$ cat src/rtl/elastic_arb_pkg.sv
// elastic_arb_pkg: shared FSM state type and one-hot helper for the round-robin arbiter
package elastic_arb_pkg;

    typedef enum logic {IDLE, BUSY} arb_state_t;

    // One-hot vector with bit idx set; zero when idx is outside [0, n).
    function automatic logic [63:0] onehot(input int idx, input int n);
        return (idx >= 0 && idx < n) ? (64'd1 << idx) : 64'd0;
    endfunction

endpackage

$ cat src/rtl/rr_priority_pick.sv
// rr_priority_pick: combinational round-robin pick, first set bit of req at or after ptr (mod NREQ)
//  req   in   NREQ  request vector
//  ptr   in   IW    search start index
//  found out  1     any request set
//  idx   out  IW    winning index
module rr_priority_pick #(
    parameter int NREQ = 4,
    parameter int IW   = (NREQ > 1) ? $clog2(NREQ) : 1
) (
    input  logic [NREQ-1:0] req,
    input  logic [IW-1:0]   ptr,
    output logic            found,
    output logic [IW-1:0]   idx
);

    logic [NREQ-1:0] w_rot;
    logic [IW-1:0]   w_off;
    logic [IW:0]     w_sum;

    // Shifting the doubled vector right by ptr rotates req so ptr lands at bit 0.
    assign w_rot = NREQ'({req, req} >> ptr);

    always_comb begin
        found = 1'b0;
        w_off = '0;
        for (int i = NREQ - 1; i >= 0; i--) begin
            if (w_rot[i]) begin
                found = 1'b1;
                w_off = IW'(i);
            end
        end
        w_sum = {1'b0, ptr} + {1'b0, w_off};
        idx   = (w_sum >= (IW+1)'(NREQ)) ? IW'(w_sum - (IW+1)'(NREQ)) : IW'(w_sum);
    end

endmodule

$ cat src/rtl/elastic_rr_arbiter.sv
// elastic_rr_arbiter: burst-locked round-robin arbiter feeding one registered valid/ready stage
//  clk, rst                       clock, async active-high reset
//  req_data_i/req_valid_i         per-requester beats (requester k at [k*DW +: DW])
//  req_ready_o                    per-requester ready, at most one bit high
//  out_data_o/out_valid_o/out_src_o  registered output beat and its source index
//  out_ready_i                    downstream ready
//  grant_o                        one-hot current grant, zero while idle
module elastic_rr_arbiter
    import elastic_arb_pkg::*;
#(
    parameter int NREQ  = 4,
    parameter int DW    = 16,
    parameter int BURST = 4
) (
    input  logic                 clk,
    input  logic                 rst,
    input  logic [NREQ*DW-1:0]   req_data_i,
    input  logic [NREQ-1:0]      req_valid_i,
    output logic [NREQ-1:0]      req_ready_o,
    output logic [DW-1:0]        out_data_o,
    output logic                 out_valid_o,
    input  logic                 out_ready_i,
    output logic [((NREQ > 1) ? $clog2(NREQ) : 1)-1:0] out_src_o,
    output logic [NREQ-1:0]      grant_o
);

    localparam int IW = (NREQ > 1) ? $clog2(NREQ) : 1;
    localparam int CW = $clog2(BURST + 1);

    arb_state_t      r_state, w_state_nxt;
    logic [IW-1:0]   r_rr_ptr, w_rr_ptr_nxt;
    logic [IW-1:0]   r_g, w_g_nxt;
    logic [CW-1:0]   r_beat_cnt, w_beat_cnt_nxt;
    logic [NREQ-1:0] r_grant, w_grant_nxt;
    logic            r_out_valid, w_out_valid_nxt;
    logic [DW-1:0]   r_out_data, w_out_data_nxt;
    logic [IW-1:0]   r_out_src, w_out_src_nxt;

    logic            w_pick_found;
    logic [IW-1:0]   w_pick_idx;
    logic            w_busy, w_stage_free, w_g_valid, w_accept, w_release;
    logic [DW-1:0]   w_g_data;

    rr_priority_pick #(.NREQ(NREQ), .IW(IW)) u_pick (
        .req   (req_valid_i),
        .ptr   (r_rr_ptr),
        .found (w_pick_found),
        .idx   (w_pick_idx)
    );

    assign w_busy       = r_state == BUSY;
    assign w_stage_free = !r_out_valid || out_ready_i;
    assign w_g_valid    = req_valid_i[r_g];
    assign w_g_data     = req_data_i[r_g*DW +: DW];
    assign w_accept     = w_busy && w_stage_free && w_g_valid;
    // Release only when the stage can move: either the burst's last beat is taken now
    // or the granted requester has nothing more to send.
    assign w_release    = w_busy && w_stage_free && (!w_g_valid || r_beat_cnt == CW'(BURST - 1));
    assign req_ready_o  = (w_busy && w_stage_free) ? r_grant : '0;

    always_comb begin
        w_state_nxt     = r_state;
        w_rr_ptr_nxt    = r_rr_ptr;
        w_g_nxt         = r_g;
        w_beat_cnt_nxt  = r_beat_cnt;
        w_grant_nxt     = r_grant;
        w_out_valid_nxt = r_out_valid && !out_ready_i;
        w_out_data_nxt  = r_out_data;
        w_out_src_nxt   = r_out_src;
        if (!w_busy && w_pick_found) begin
            w_state_nxt    = BUSY;
            w_g_nxt        = w_pick_idx;
            w_grant_nxt    = NREQ'(onehot(int'(w_pick_idx), NREQ));
            w_beat_cnt_nxt = '0;
        end
        if (w_accept) begin
            w_out_valid_nxt = 1'b1;
            w_out_data_nxt  = w_g_data;
            w_out_src_nxt   = r_g;
            w_beat_cnt_nxt  = r_beat_cnt + CW'(1);
        end
        if (w_release) begin
            w_state_nxt  = IDLE;
            w_grant_nxt  = '0;
            w_rr_ptr_nxt = (r_g == IW'(NREQ - 1)) ? '0 : r_g + IW'(1);
        end
    end

    always_ff @(posedge clk or posedge rst) begin
        if (rst) begin
            r_state     <= IDLE;
            r_rr_ptr    <= '0;
            r_g         <= '0;
            r_beat_cnt  <= '0;
            r_grant     <= '0;
            r_out_valid <= 1'b0;
            r_out_data  <= '0;
            r_out_src   <= '0;
        end else begin
            r_state     <= w_state_nxt;
            r_rr_ptr    <= w_rr_ptr_nxt;
            r_g         <= w_g_nxt;
            r_beat_cnt  <= w_beat_cnt_nxt;
            r_grant     <= w_grant_nxt;
            r_out_valid <= w_out_valid_nxt;
            r_out_data  <= w_out_data_nxt;
            r_out_src   <= w_out_src_nxt;
        end
    end

    assign out_valid_o = r_out_valid;
    assign out_data_o  = r_out_data;
    assign out_src_o   = r_out_src;
    assign grant_o     = r_grant;

endmodule

$ cat config.mk
export PLATFORM = asap7
export DESIGN_NAME = elastic_rr_arbiter
export DESIGN_NICKNAME = d
export VERILOG_FILES = /design/src/rtl/elastic_arb_pkg.sv /design/src/rtl/rr_priority_pick.sv /design/src/rtl/elastic_rr_arbiter.sv
export SDC_FILE = /design/constraint.sdc
export NUM_CORES = 1
export LEC_CHECK = 0
export BUFFER_PORTS_ARGS = -buffer_cell BUFx2_ASAP7_75t_R
export CELL_PAD_IN_SITES_DETAIL_PLACEMENT = 1
export CELL_PAD_IN_SITES_GLOBAL_PLACEMENT = 1
export CORE_AREA = 1 1 12.5 12.7
export CORNER = TC
export DETAILED_ROUTE_END_ITERATION = 10
export DIE_AREA = 0 0 13.5 13.7
export GPL_ROUTABILITY_DRIVEN = 0
export GPL_TIMING_DRIVEN = 0
export PLACE_DENSITY = 0.69
export SYNTH_ARGS = -nofsm -noshare
export SYNTH_HDL_FRONTEND = slang
export SYNTH_SLANG_ARGS = --single-unit
$ cat constraint.sdc
# times in ps, capacitances in fF
create_clock -name clk -period 718 [get_ports clk]
set_clock_uncertainty 20 [all_clocks]
set_input_delay 215.4 -clock clk [delete_from_list [all_inputs] [get_ports clk]]
set_output_delay 215.4 -clock clk [all_outputs]
set_load 10 [all_outputs]
==> results of run 1 <==
==> placed cells by master (no fill, tap or decap), types with 6 or more instances in the layout <==
cell type	instances
AND2x2	7
BUFx2	107
DFFASRHQNx1	31
INVx1	65
NAND2x1	41
NOR2x1	8
OA211x2	34
OAI21x1	17
OR2x2	6
OR3x1	21
TIEHIx1	31
==> cell families after synthesis <==
logic type | count (synthesis) | synth area share [%]
AND/OR/NAND/NOR | 89 | 23.9
buffers and inverters | 82 | 13.4
AO/OA/AOI/OAI | 74 | 26.2
flip-flops | 31 | 35.3
XOR/XNOR | 2 | 0.964
other | 1 | 0.131
==> critical path, cell delays in order <==
cell and delay [ps]:
BUFx2 16, NOR2x1 16, NOR2x1 25, AND2x2 29, BUFx2 35
==> metrics by stage <==
step                cells  power, mW  utilization (%)  setup slack, ps  hold slack [ps]
floorplan             309      0.360                -              190             34.8
global placement      490      0.414             33.1              143             36.2
detailed placement    490      0.416             33.1              143             36.8
CTS                   498      0.457             33.8              142             36.5
global route          498      0.471             33.8              138             37.5
finish                498      0.453             33.8              144             35.8
==> cell type report <==
| class | instances | area [um^2] | share of cell area [%] |
|---|---|---|---|
| Clock buffer | 8 | 0.933 | 2.08 |
| Tap cell | 86 | 2.51 | 5.58 |
| Sequential cell | 31 | 11.8 | 26.1 |
| Multi-Input combinational cell | 165 | 17.0 | 37.9 |
| Buffer | 17 | 1.62 | 3.60 |
| Inverter | 65 | 2.84 | 6.33 |
| Tie cell | 31 | 1.36 | 3.02 |
| Timing Repair Buffer | 95 | 6.93 | 15.4 |
==> worst max-delay path by stage <==
stage                startpoint             end  slack, ps  cells past startpoint
CTS                 out_ready_i  req_ready_o[2]        142                      5
detailed placement  out_ready_i  req_ready_o[2]        143                      5
global route        out_ready_i  req_ready_o[2]        138                      5
global placement    out_ready_i  req_ready_o[0]        143                      5
finish              out_ready_i  req_ready_o[2]        144                      5
floorplan           out_ready_i  req_ready_o[0]        190                      3
==> routing by layer <==
metal	share of wire (%)	vias to the layer above
M6	0	0
M7	0	-
M5	9.7	0
M4	6.7	70
M3	47	146
M2	36	1500
M1	-	1134
==> registers in the layout, summed over array words and instances (netlist names) <==
register	cells
r_rr_ptr	2
out_data_o	16
r_g	2
out_valid_o	1
out_src_o	2
r_state	1
r_beat_cnt	3
grant_o	4
==> power by group <==
part	total, mW	internal, mW	switching, mW	leakage, nW
clock network	0.0403	0.0232	0.0171	1.14
registers	0.105	0.0852	0.0203	5.32
logic	0.307	0.118	0.189	24.4
total	0.453	0.226	0.227	30.9
==> results.json, run 1 <==
{
  "cp_max_fo": 5,
  "tightest_slew_ps": 272,
  "syn_area_um2": 33.3,
  "syn_avg_cell_area_um2": 0.119,
  "cts_resized": 0,
  "max-slew-margin-rel_pct": 15.0,
  "path_class": "in -> out",
  "holdPathEnd": "out_data_o[2]",
  "grt_use_m2_pct": 12.0,
  "m2_length_um": 321,
  "timing.fmax_mhz": 1740,
  "core_region_area_um2": 133,
  "ys_top_cells_by_area": "DFFASRHQNx1, OA211x2, NAND2x1",
  "syn_inst": 279,
  "synth_most_common_cell": "INVx1",
  "h-tree-depth": 2,
  "r2r_start": "r_g[0]",
  "rrSetupSlack_ps": 415,
  "reg2regPathDepth": 6,
  "fin_crit_sh_pct": 79.9,
  "dp_hpwl_um": 731,
  "status": "finished clean",
  "grt_pass1_vias": 2867,
  "fp.dieArea_um2": 185,
  "grt-ovfl-total": 0,
  "clk_path_buf_depth": 2,
  "cp-start-kind": "input pin",
  "wl_m4_um": 60,
  "fin_tns_setup_ps": 0,
  "yosys_register_bits": 31,
  "cts_sinks": 31,
  "portBuffers": 95,
  "grt-busiest-layer": "M2",
  "max_cap_violations": 0,
  "drtIter0Drc": 43,
  "cts_tree": "done",
  "fillerInstances": 848,
  "grt_max_degree": 32,
  "ys_warn_count": 1,
  "yosys-top-cells-count": "INVx1, NAND2x1, OA211x2",
  "final_area_um2": 45.0,
  "syn2layout_area_growth_pct": 35.1,
  "grt_util_m4_pct": 2.09,
  "cp.required_ps": 483,
  "setup_viol": 0,
  "postRouteAntennaNets": 0,
  "hold_viol": 0,
  "wl_per_cell_um": 1.79,
  "maxSlewViolCount": 0,
  "grt_usage_pct": 6.04,
  "synth_ff_type": "DFFASRHQNx1",
  "row_count": 43,
  "seq_area_frac_synth_pct": 35.3,
  "numCtsBuffers": 5,
  "ios": 98,
  "via_per_inst": 5.72,
  "globalRoutem3Util_pct": 11.8,
  "route.detailed.drc": 0,
  "dpl_cell_area_um2": 44.0,
  "die_w_um": 13.5,
  "dr.pass1.iters": 4,
  "cp.arrival_ps": 338,
  "diodes": 0,
  "r2r_end": "out_data_o[2]",
  "drive_gt1_share_pct": 43.2,
  "hp-class": "reg -> reg",
  "initial_utilization_pct": 25.0,
  "wl_m3_um": 419,
  "insertion_delay_ps": 54,
  "ir_worst_vdd_mv": 1.51,
  "synth_top_cell_area_share_pct": 35.3,
  "yosysTopAreaCell": "DFFASRHQNx1",
  "cts_hold_buf": 0,
  "cts_setup_buffers": 0,
  "nets": 482,
  "hold_depth": 1,
  "min_from": "out_data_o[2]",
  "clockRootBuffer": "BUFx4",
  "cp-end-kind": "output port",
  "grt_pass1_wl_mm": 1.41,
  "die-height_um": 13.7,
  "synthArstFlopShare_pct": 100,
  "finalCriticalPeriod_ps": 574,
  "rsz0062_at_grt": "no",
  "wirelength_um": 889,
  "total_leakage_power_nw": 30.9,
  "power.density_nw_per_um2": 10100,
  "clk_pin_slew_ps": 20,
  "synth_cell_types": 31,
  "vias": 2850
}
(Power assumes the default switching activity.)
==> run 2: changes to the inputs <==
--- a/config.mk
+++ b/config.mk
@@ -5,16 +5,17 @@
 export SDC_FILE = /design/constraint.sdc
 export NUM_CORES = 1
 export LEC_CHECK = 0
+export ABC_AREA = 1
 export BUFFER_PORTS_ARGS = -buffer_cell BUFx2_ASAP7_75t_R
 export CELL_PAD_IN_SITES_DETAIL_PLACEMENT = 1
 export CELL_PAD_IN_SITES_GLOBAL_PLACEMENT = 1
-export CORE_AREA = 1 1 12.5 12.7
+export CORE_AREA = 1 1 13.2 13.4
 export CORNER = TC
 export DETAILED_ROUTE_END_ITERATION = 10
-export DIE_AREA = 0 0 13.5 13.7
+export DIE_AREA = 0 0 14.2 14.4
 export GPL_ROUTABILITY_DRIVEN = 0
 export GPL_TIMING_DRIVEN = 0
-export PLACE_DENSITY = 0.69
+export PLACE_DENSITY = 0.7
 export SYNTH_ARGS = -nofsm -noshare
 export SYNTH_HDL_FRONTEND = slang
 export SYNTH_SLANG_ARGS = --single-unit
==> constraint.sdc (replaced) <==
# times in ps, capacitances in fF
create_clock -name clk -period 472 [get_ports clk]
set_clock_uncertainty 20 [all_clocks]
set_input_delay 141.6 -clock clk [delete_from_list [all_inputs] [get_ports clk]]
set_output_delay 141.6 -clock clk [all_outputs]
set_load 10 [all_outputs]
==> run 2 against run 1 <==
Effect of this change: die area increased by 11%; synthesized area up 13%; power increased by 85%; routed wire length is 13% higher; utilization is 0.30 points lower; clock power up 45%; critical path type unchanged.
==> results.json, run 2 <==
{
  "critPathLaunch": "out_ready_i",
  "dr.pass1.iters": 3,
  "numCtsBuffers": 5,
  "fp.dieArea_um2": 204,
  "fin_util_pct": 33.5,
  "wirelength_mm": 1.00,
  "synth_most_common_cell": "NAND2x1",
  "row_count": 45,
  "endpoint": "req_ready_o[3]",
  "nets": 511,
  "path_cells": "BUFx2 > INVx1 > AO21x1 > NOR2x1 > BUFx2",
  "portBuffers": 97,
  "cp-end-kind": "output port",
  "drtIter0Drc": 50,
  "insertion_delay_ps": 54,
  "tightest_slew_ps": 281,
  "synth_ff_type": "DFFASRHQNx1",
  "r2r_start": "r_rr_ptr[0]",
  "maxSlewViolCount": 0,
  "rsz0062_at_grt": "no",
  "ys_warn_count": 1,
  "die_w_um": 14.2,
  "wl_per_cell_um": 1.89,
  "drive_gt1_share_pct": 38.5,
  "cts_resized": 0,
  "max-slew-margin-rel_pct": 12.0,
  "synth_cell_types": 28,
  "max_stage_delay_ps": 39,
  "power.density_nw_per_um2": 16900,
  "diodes": 0,
  "grt-ovfl-total": 0,
  "grt_usage_pct": 6.05,
  "reg2regPathDepth": 10,
  "layout_commonest_cell": "BUFx2",
  "layout_common_cells": "BUFx2, NAND2x1, NOR2x1",
  "via_per_inst": 5.83,
  "hold_slack_ps": 39.4,
  "finalCriticalPeriod_ps": 425,
  "syn_avg_cell_area_um2": 0.123,
  "cts_sinks": 31,
  "core_region_area_um2": 148,
  "r2r_end": "r_beat_cnt[2]",
  "die-height_um": 14.4,
  "synth_top_cell_area_share_pct": 31.2,
  "initial_utilization_pct": 25.5,
  "setup_viol": 0,
  "yosys-top-cells-count": "NAND2x1, NOR2x1, INVx1",
  "clk_pin_slew_ps": 20,
  "rrSetupSlack_ps": 157,
  "grt_pass1_vias": 3237,
  "hold_viol": 0,
  "h-tree-depth": 2,
  "total_leakage_power_nw": 33.6,
  "largest_register_ff_count": 16,
  "cp_max_fo": 5,
  "syn2layout_area_growth_pct": 31.6,
  "postRouteAntennaNets": 0,
  "path_class": "in -> out",
  "max_cap_violations": 0,
  "synthArstFlopShare_pct": 100,
  "status": "finished clean",
  "clockRootBuffer": "BUFx4",
  "vias": 3095,
  "cp.required_ps": 310,
  "fillerInstances": 928,
  "cts_hold_buf": 0,
  "ios": 98,
  "dp_hpwl_um": 814,
  "cp-start-kind": "input pin",
  "ir_worst_vdd_mv": 2.99,
  "route.detailed.drc": 0,
  "syn_area_um2": 37.6,
  "fin_crit_sh_pct": 90.0,
  "yosysTopAreaCell": "DFFASRHQNx1",
  "crit_top_cell": "BUFx2",
  "syn_inst": 306,
  "grt_pass1_wl_mm": 1.58,
  "ys_top_cells_by_area": "DFFASRHQNx1, NAND2x1, NOR2x1",
  "crit_slowest_cell": "AO21x1",
  "yosys_register_bits": 31,
  "fin_tns_setup_ps": 0,
  "clk_path_buf_depth": 2,
  "cts_setup_buffers": 0,
  "cp.arrival_ps": 263,
  "timing.fmax_mhz": 2350,
  "cts_tree": "done",
  "seq_area_frac_synth_pct": 31.2,
  "grt_max_degree": 32,
  "hp-class": "reg -> reg"
}
==> run 2: changes by cell type after synthesis, moves of 3 or more <==
| cell | delta |
|---|---|
| NAND2x2 | +7 |
| OA211x2 | -34 |
| AO32x1 | +11 |
| NAND2x1 | +13 |
| INVx2 | +6 |
| AO22x1 | +3 |
| AO21x2 | +8 |
| INVx1 | -33 |
| AOI21x1 | +17 |
| AO21x1 | +23 |
| NOR2x1 | +25 |
| OR3x1 | -21 |
==> run 2: cell type report <==
class | count | area, um^2 | share of cell area [%]
Buffer | 17 | 1.88 | 3.80
Sequential cell | 31 | 11.8 | 23.7
Clock buffer | 8 | 0.860 | 1.74
Tap cell | 90 | 2.62 | 5.30
Inverter | 41 | 2.03 | 4.10
Multi-Input combinational cell | 216 | 21.9 | 44.3
Timing Repair Buffer | 97 | 7.07 | 14.3
Tie cell | 31 | 1.36 | 2.74
==> run 2: critical path, delay by kind of cell <==
family,cells,cell delay [ps]
simple gates,1,17
compound gates,1,39
buf+inv,3,64
==> run 2: cell families (layout without fill, tap and decap cells) <==
| group | Yosys count | after routing | share of synthesized area [%] |
|---|---|---|---|
| AO/OA/AOI/OAI | 98 | 98 | 27.8 |
| XOR/XNOR | 1 | 1 | 0.426 |
| buffers and inverters | 58 | 163 | 10.4 |
| flip-flops | 31 | 31 | 31.2 |
| other | 1 | 31 | 0.116 |
| AND/OR/NAND/NOR | 117 | 117 | 30.0 |
==> run 2: how the worst min path moves through the flow <==
| stage | start | end | slack, ps | cells past startpoint |
|---|---|---|---|---|
| after global placement | r_beat_cnt[2] | r_beat_cnt[2] | 39 | 1 |
| final | r_beat_cnt[2] | r_beat_cnt[2] | 39 | 1 |
| after CTS | r_beat_cnt[2] | r_beat_cnt[2] | 40 | 1 |
| after floorplan | r_beat_cnt[2] | r_beat_cnt[2] | 37 | 1 |
| after global routing | r_beat_cnt[2] | r_beat_cnt[2] | 43 | 1 |
| after detailed placement | r_beat_cnt[2] | r_beat_cnt[2] | 40 | 1 |
==> run 2: metrics by stage <==
step	std cells	worst slack, ps	instance area, um^2	total power [mW]
global placement	523	48.0	48.6	0.777
floorplan	336	74.5	38.9	0.687
CTS	531	46.1	49.5	0.843
finish	531	47.0	49.5	0.836
global route	531	41.3	49.5	0.872
detailed placement	523	46.6	48.6	0.784
==> run 2: metal layers <==
layer | GRT usage, % | routed length, um | up-vias
M2 | 13.5 | 398 | 1668
M4 | 1.68 | 88 | 47
M5 | 1.86 | 46 | 0
M7 | 0 | 0 | -
M3 | 12.3 | 470 | 152
M1 | - | - | 1228
M6 | 0 | 0 | 0
==> run 2: power breakdown <==
part / leakage, nW / total (mW) / internal, mW / switching [mW]
Combinational: 27.4 / 0.634 / 0.229 / 0.405
Clock: 1.04 / 0.0585 / 0.0321 / 0.0264
Sequential: 5.15 / 0.143 / 0.126 / 0.0173
Total: 33.6 / 0.836 / 0.387 / 0.449
==> run 3: changes to the inputs <==
--- a/config.mk
+++ b/config.mk
@@ -7,15 +7,13 @@
 export LEC_CHECK = 0
 export ABC_AREA = 1
 export BUFFER_PORTS_ARGS = -buffer_cell BUFx2_ASAP7_75t_R
-export CELL_PAD_IN_SITES_DETAIL_PLACEMENT = 1
-export CELL_PAD_IN_SITES_GLOBAL_PLACEMENT = 1
 export CORE_AREA = 1 1 13.2 13.4
 export CORNER = TC
 export DETAILED_ROUTE_END_ITERATION = 10
 export DIE_AREA = 0 0 14.2 14.4
 export GPL_ROUTABILITY_DRIVEN = 0
 export GPL_TIMING_DRIVEN = 0
-export PLACE_DENSITY = 0.7
+export PLACE_DENSITY = 0.57
 export SYNTH_ARGS = -nofsm -noshare
 export SYNTH_HDL_FRONTEND = slang
 export SYNTH_SLANG_ARGS = --single-unit
==> constraint.sdc (replaced) <==
# times in ps, capacitances in fF
create_clock -name clk -period 470 [get_ports clk]
set_clock_uncertainty 20 [all_clocks]
set_input_delay 141 -clock clk [delete_from_list [all_inputs] [get_ports clk]]
set_output_delay 141 -clock clk [all_outputs]
set_load 10 [all_outputs]
==> run 3 against run 2 <==
Effect of this change: worst setup slack improved by 0.56 ps; global-route usage decreased by 0.46 points; highest routed layer unchanged; die area unchanged; non-clock buffer count unchanged; via count increased by 0.90%; first-iteration DRC count decreased by 4.0%; register-to-register slack got worse by 2 ps; power increased by 0.38%; sequential power about the same; worst hold slack got worse by 0.061 ps; sequential share of layout area about the same; critical endpoint is now req_ready_o[2]; final area increased by 0.15%.
==> results.json, run 3 (synthesized netlist as in run 2, its figures left out) <==
{
  "ir_worst_vdd_mv": 2.80,
  "grt_pass1_vias": 3078,
  "reg2regPathDepth": 10,
  "fp.dieArea_um2": 204,
  "vias": 3123,
  "portBuffers": 97,
  "max_cap_violations": 0,
  "cp-start-kind": "input pin",
  "total_leakage_power_nw": 33.7,
  "path_cells": "BUFx2 > INVx1 > AO21x1 > NOR2x1 > BUFx2",
  "crit_slowest_cell": "AO21x1",
  "cts_tree": "done",
  "die_w_um": 14.2,
  "core_region_area_um2": 148,
  "cts_sinks": 31,
  "r2r_end": "r_beat_cnt[2]",
  "instances_no_fill": 531,
  "r2r_start": "r_rr_ptr[0]",
  "max-slew-margin-rel_pct": 13.5,
  "grt_usage_pct": 5.59,
  "placed_cells": 523,
  "fin_crit_sh_pct": 89.9,
  "via_per_inst": 5.88,
  "crit_cells": 5,
  "finalCriticalPeriod_ps": 422,
  "rsz0062_at_grt": "no",
  "power.density_nw_per_um2": 16900,
  "maxSlewViolCount": 0,
  "drive_gt1_share_pct": 38.5,
  "row_count": 45,
  "h-tree-depth": 2,
  "layout_common_cells": "BUFx2, NAND2x1, NOR2x1",
  "rrSetupSlack_ps": 154,
  "critPathLaunch": "out_ready_i",
  "setup_viol": 0,
  "dpl_cell_area_um2": 48.6,
  "wirelength_um": 949,
  "clk_pin_slew_ps": 19,
  "dr.pass1.iters": 3,
  "hp-class": "reg -> reg",
  "grt_pass1_wl_mm": 1.46,
  "layout_commonest_cell": "BUFx2",
  "cp-end-kind": "output port",
  "grt_max_degree": 32,
  "final_area_um2": 49.6,
  "insertion_delay_ps": 54,
  "clk_path_buf_depth": 2,
  "cp_max_fo": 5,
  "cp.required_ps": 309,
  "max_stage_delay_ps": 39,
  "ios": 98,
  "clockRootBuffer": "BUFx4",
  "fin_tns_setup_ps": 0,
  "cts_hold_buf": 0,
  "status": "finished clean",
  "cp.arrival_ps": 261,
  "wl_per_cell_um": 1.79,
  "postRouteAntennaNets": 0,
  "hold_viol": 0,
  "crit_buf_inv": 3,
  "path_class": "in -> out",
  "cts_setup_buffers": 0,
  "grt-ovfl-total": 0,
  "cts_resized": 0,
  "diodes": 0,
  "nets": 511,
  "initial_utilization_pct": 25.5,
  "drtIter0Drc": 48,
  "crit_top_cell": "BUFx2",
  "cp_top_family": "buffers and inverters",
  "tightest_slew_ps": 277,
  "dp_hpwl_um": 769,
  "endpoint": "req_ready_o[2]",
  "die-height_um": 14.4,
  "syn2layout_area_growth_pct": 31.7,
  "route.detailed.drc": 0,
  "numCtsBuffers": 5,
  "timing.fmax_mhz": 2370,
  "largest_register_ff_count": 16
}
[run 3: where the power goes]
group          internal (mW)  switching, mW  leakage [nW]
registers              0.126         0.0173          5.15
clock network         0.0354         0.0256          1.14
logic                  0.230          0.404          27.4
total                  0.392          0.447          33.7
[run 3: how the worst min path moves through the flow]
stage             startpoint             to  slack (ps)  cells after the start
2_1_floorplan  r_beat_cnt[2]  r_beat_cnt[2]          37                      1
3_3_place_gp   r_beat_cnt[2]  r_beat_cnt[2]          39                      1
5_1_grt        r_beat_cnt[2]  r_beat_cnt[2]          42                      1
6_report       r_beat_cnt[2]  r_beat_cnt[2]          39                      1
3_5_place_dp   r_beat_cnt[2]  r_beat_cnt[2]          40                      1
4_1_cts        r_beat_cnt[2]  r_beat_cnt[2]          40                      1
[run 3: through the flow]
stage	hold slack [ps]	utilization [%]	power [mW]	setup WS, ps
after floorplan	36.7	-	0.690	73.7
after detailed placement	40.3	32.9	0.785	46.0
after global placement	38.8	32.9	0.780	47.2
after global routing	41.7	33.6	0.875	40.9
after CTS	40.1	33.6	0.846	45.6
final	39.3	33.6	0.839	47.6
[run 3: routing by layer]
layer  global-route usage [%]  wire length, um  vias to the layer above
M1                          -                -                     1228
M2                       12.1              349                     1659
M3                       11.5              452                      184
M4                       1.46               97                       52
M5                       1.96               49                        0
M6                          0                0                        0
M7                          0                0                        -
[run 3: layout make-up]
| class | instances | area [um^2] |
|---|---|---|
| repair buffers | 97 | 7.07 |
| tie cells | 31 | 1.36 |
| multi-input cells | 216 | 21.9 |
| flip-flops and latches | 31 | 11.8 |
| inverters | 41 | 2.03 |
| plain buffers | 17 | 1.88 |
| well taps | 90 | 2.62 |
| fillers | 766 | 98.1 |
| clock buffers | 8 | 0.933 |
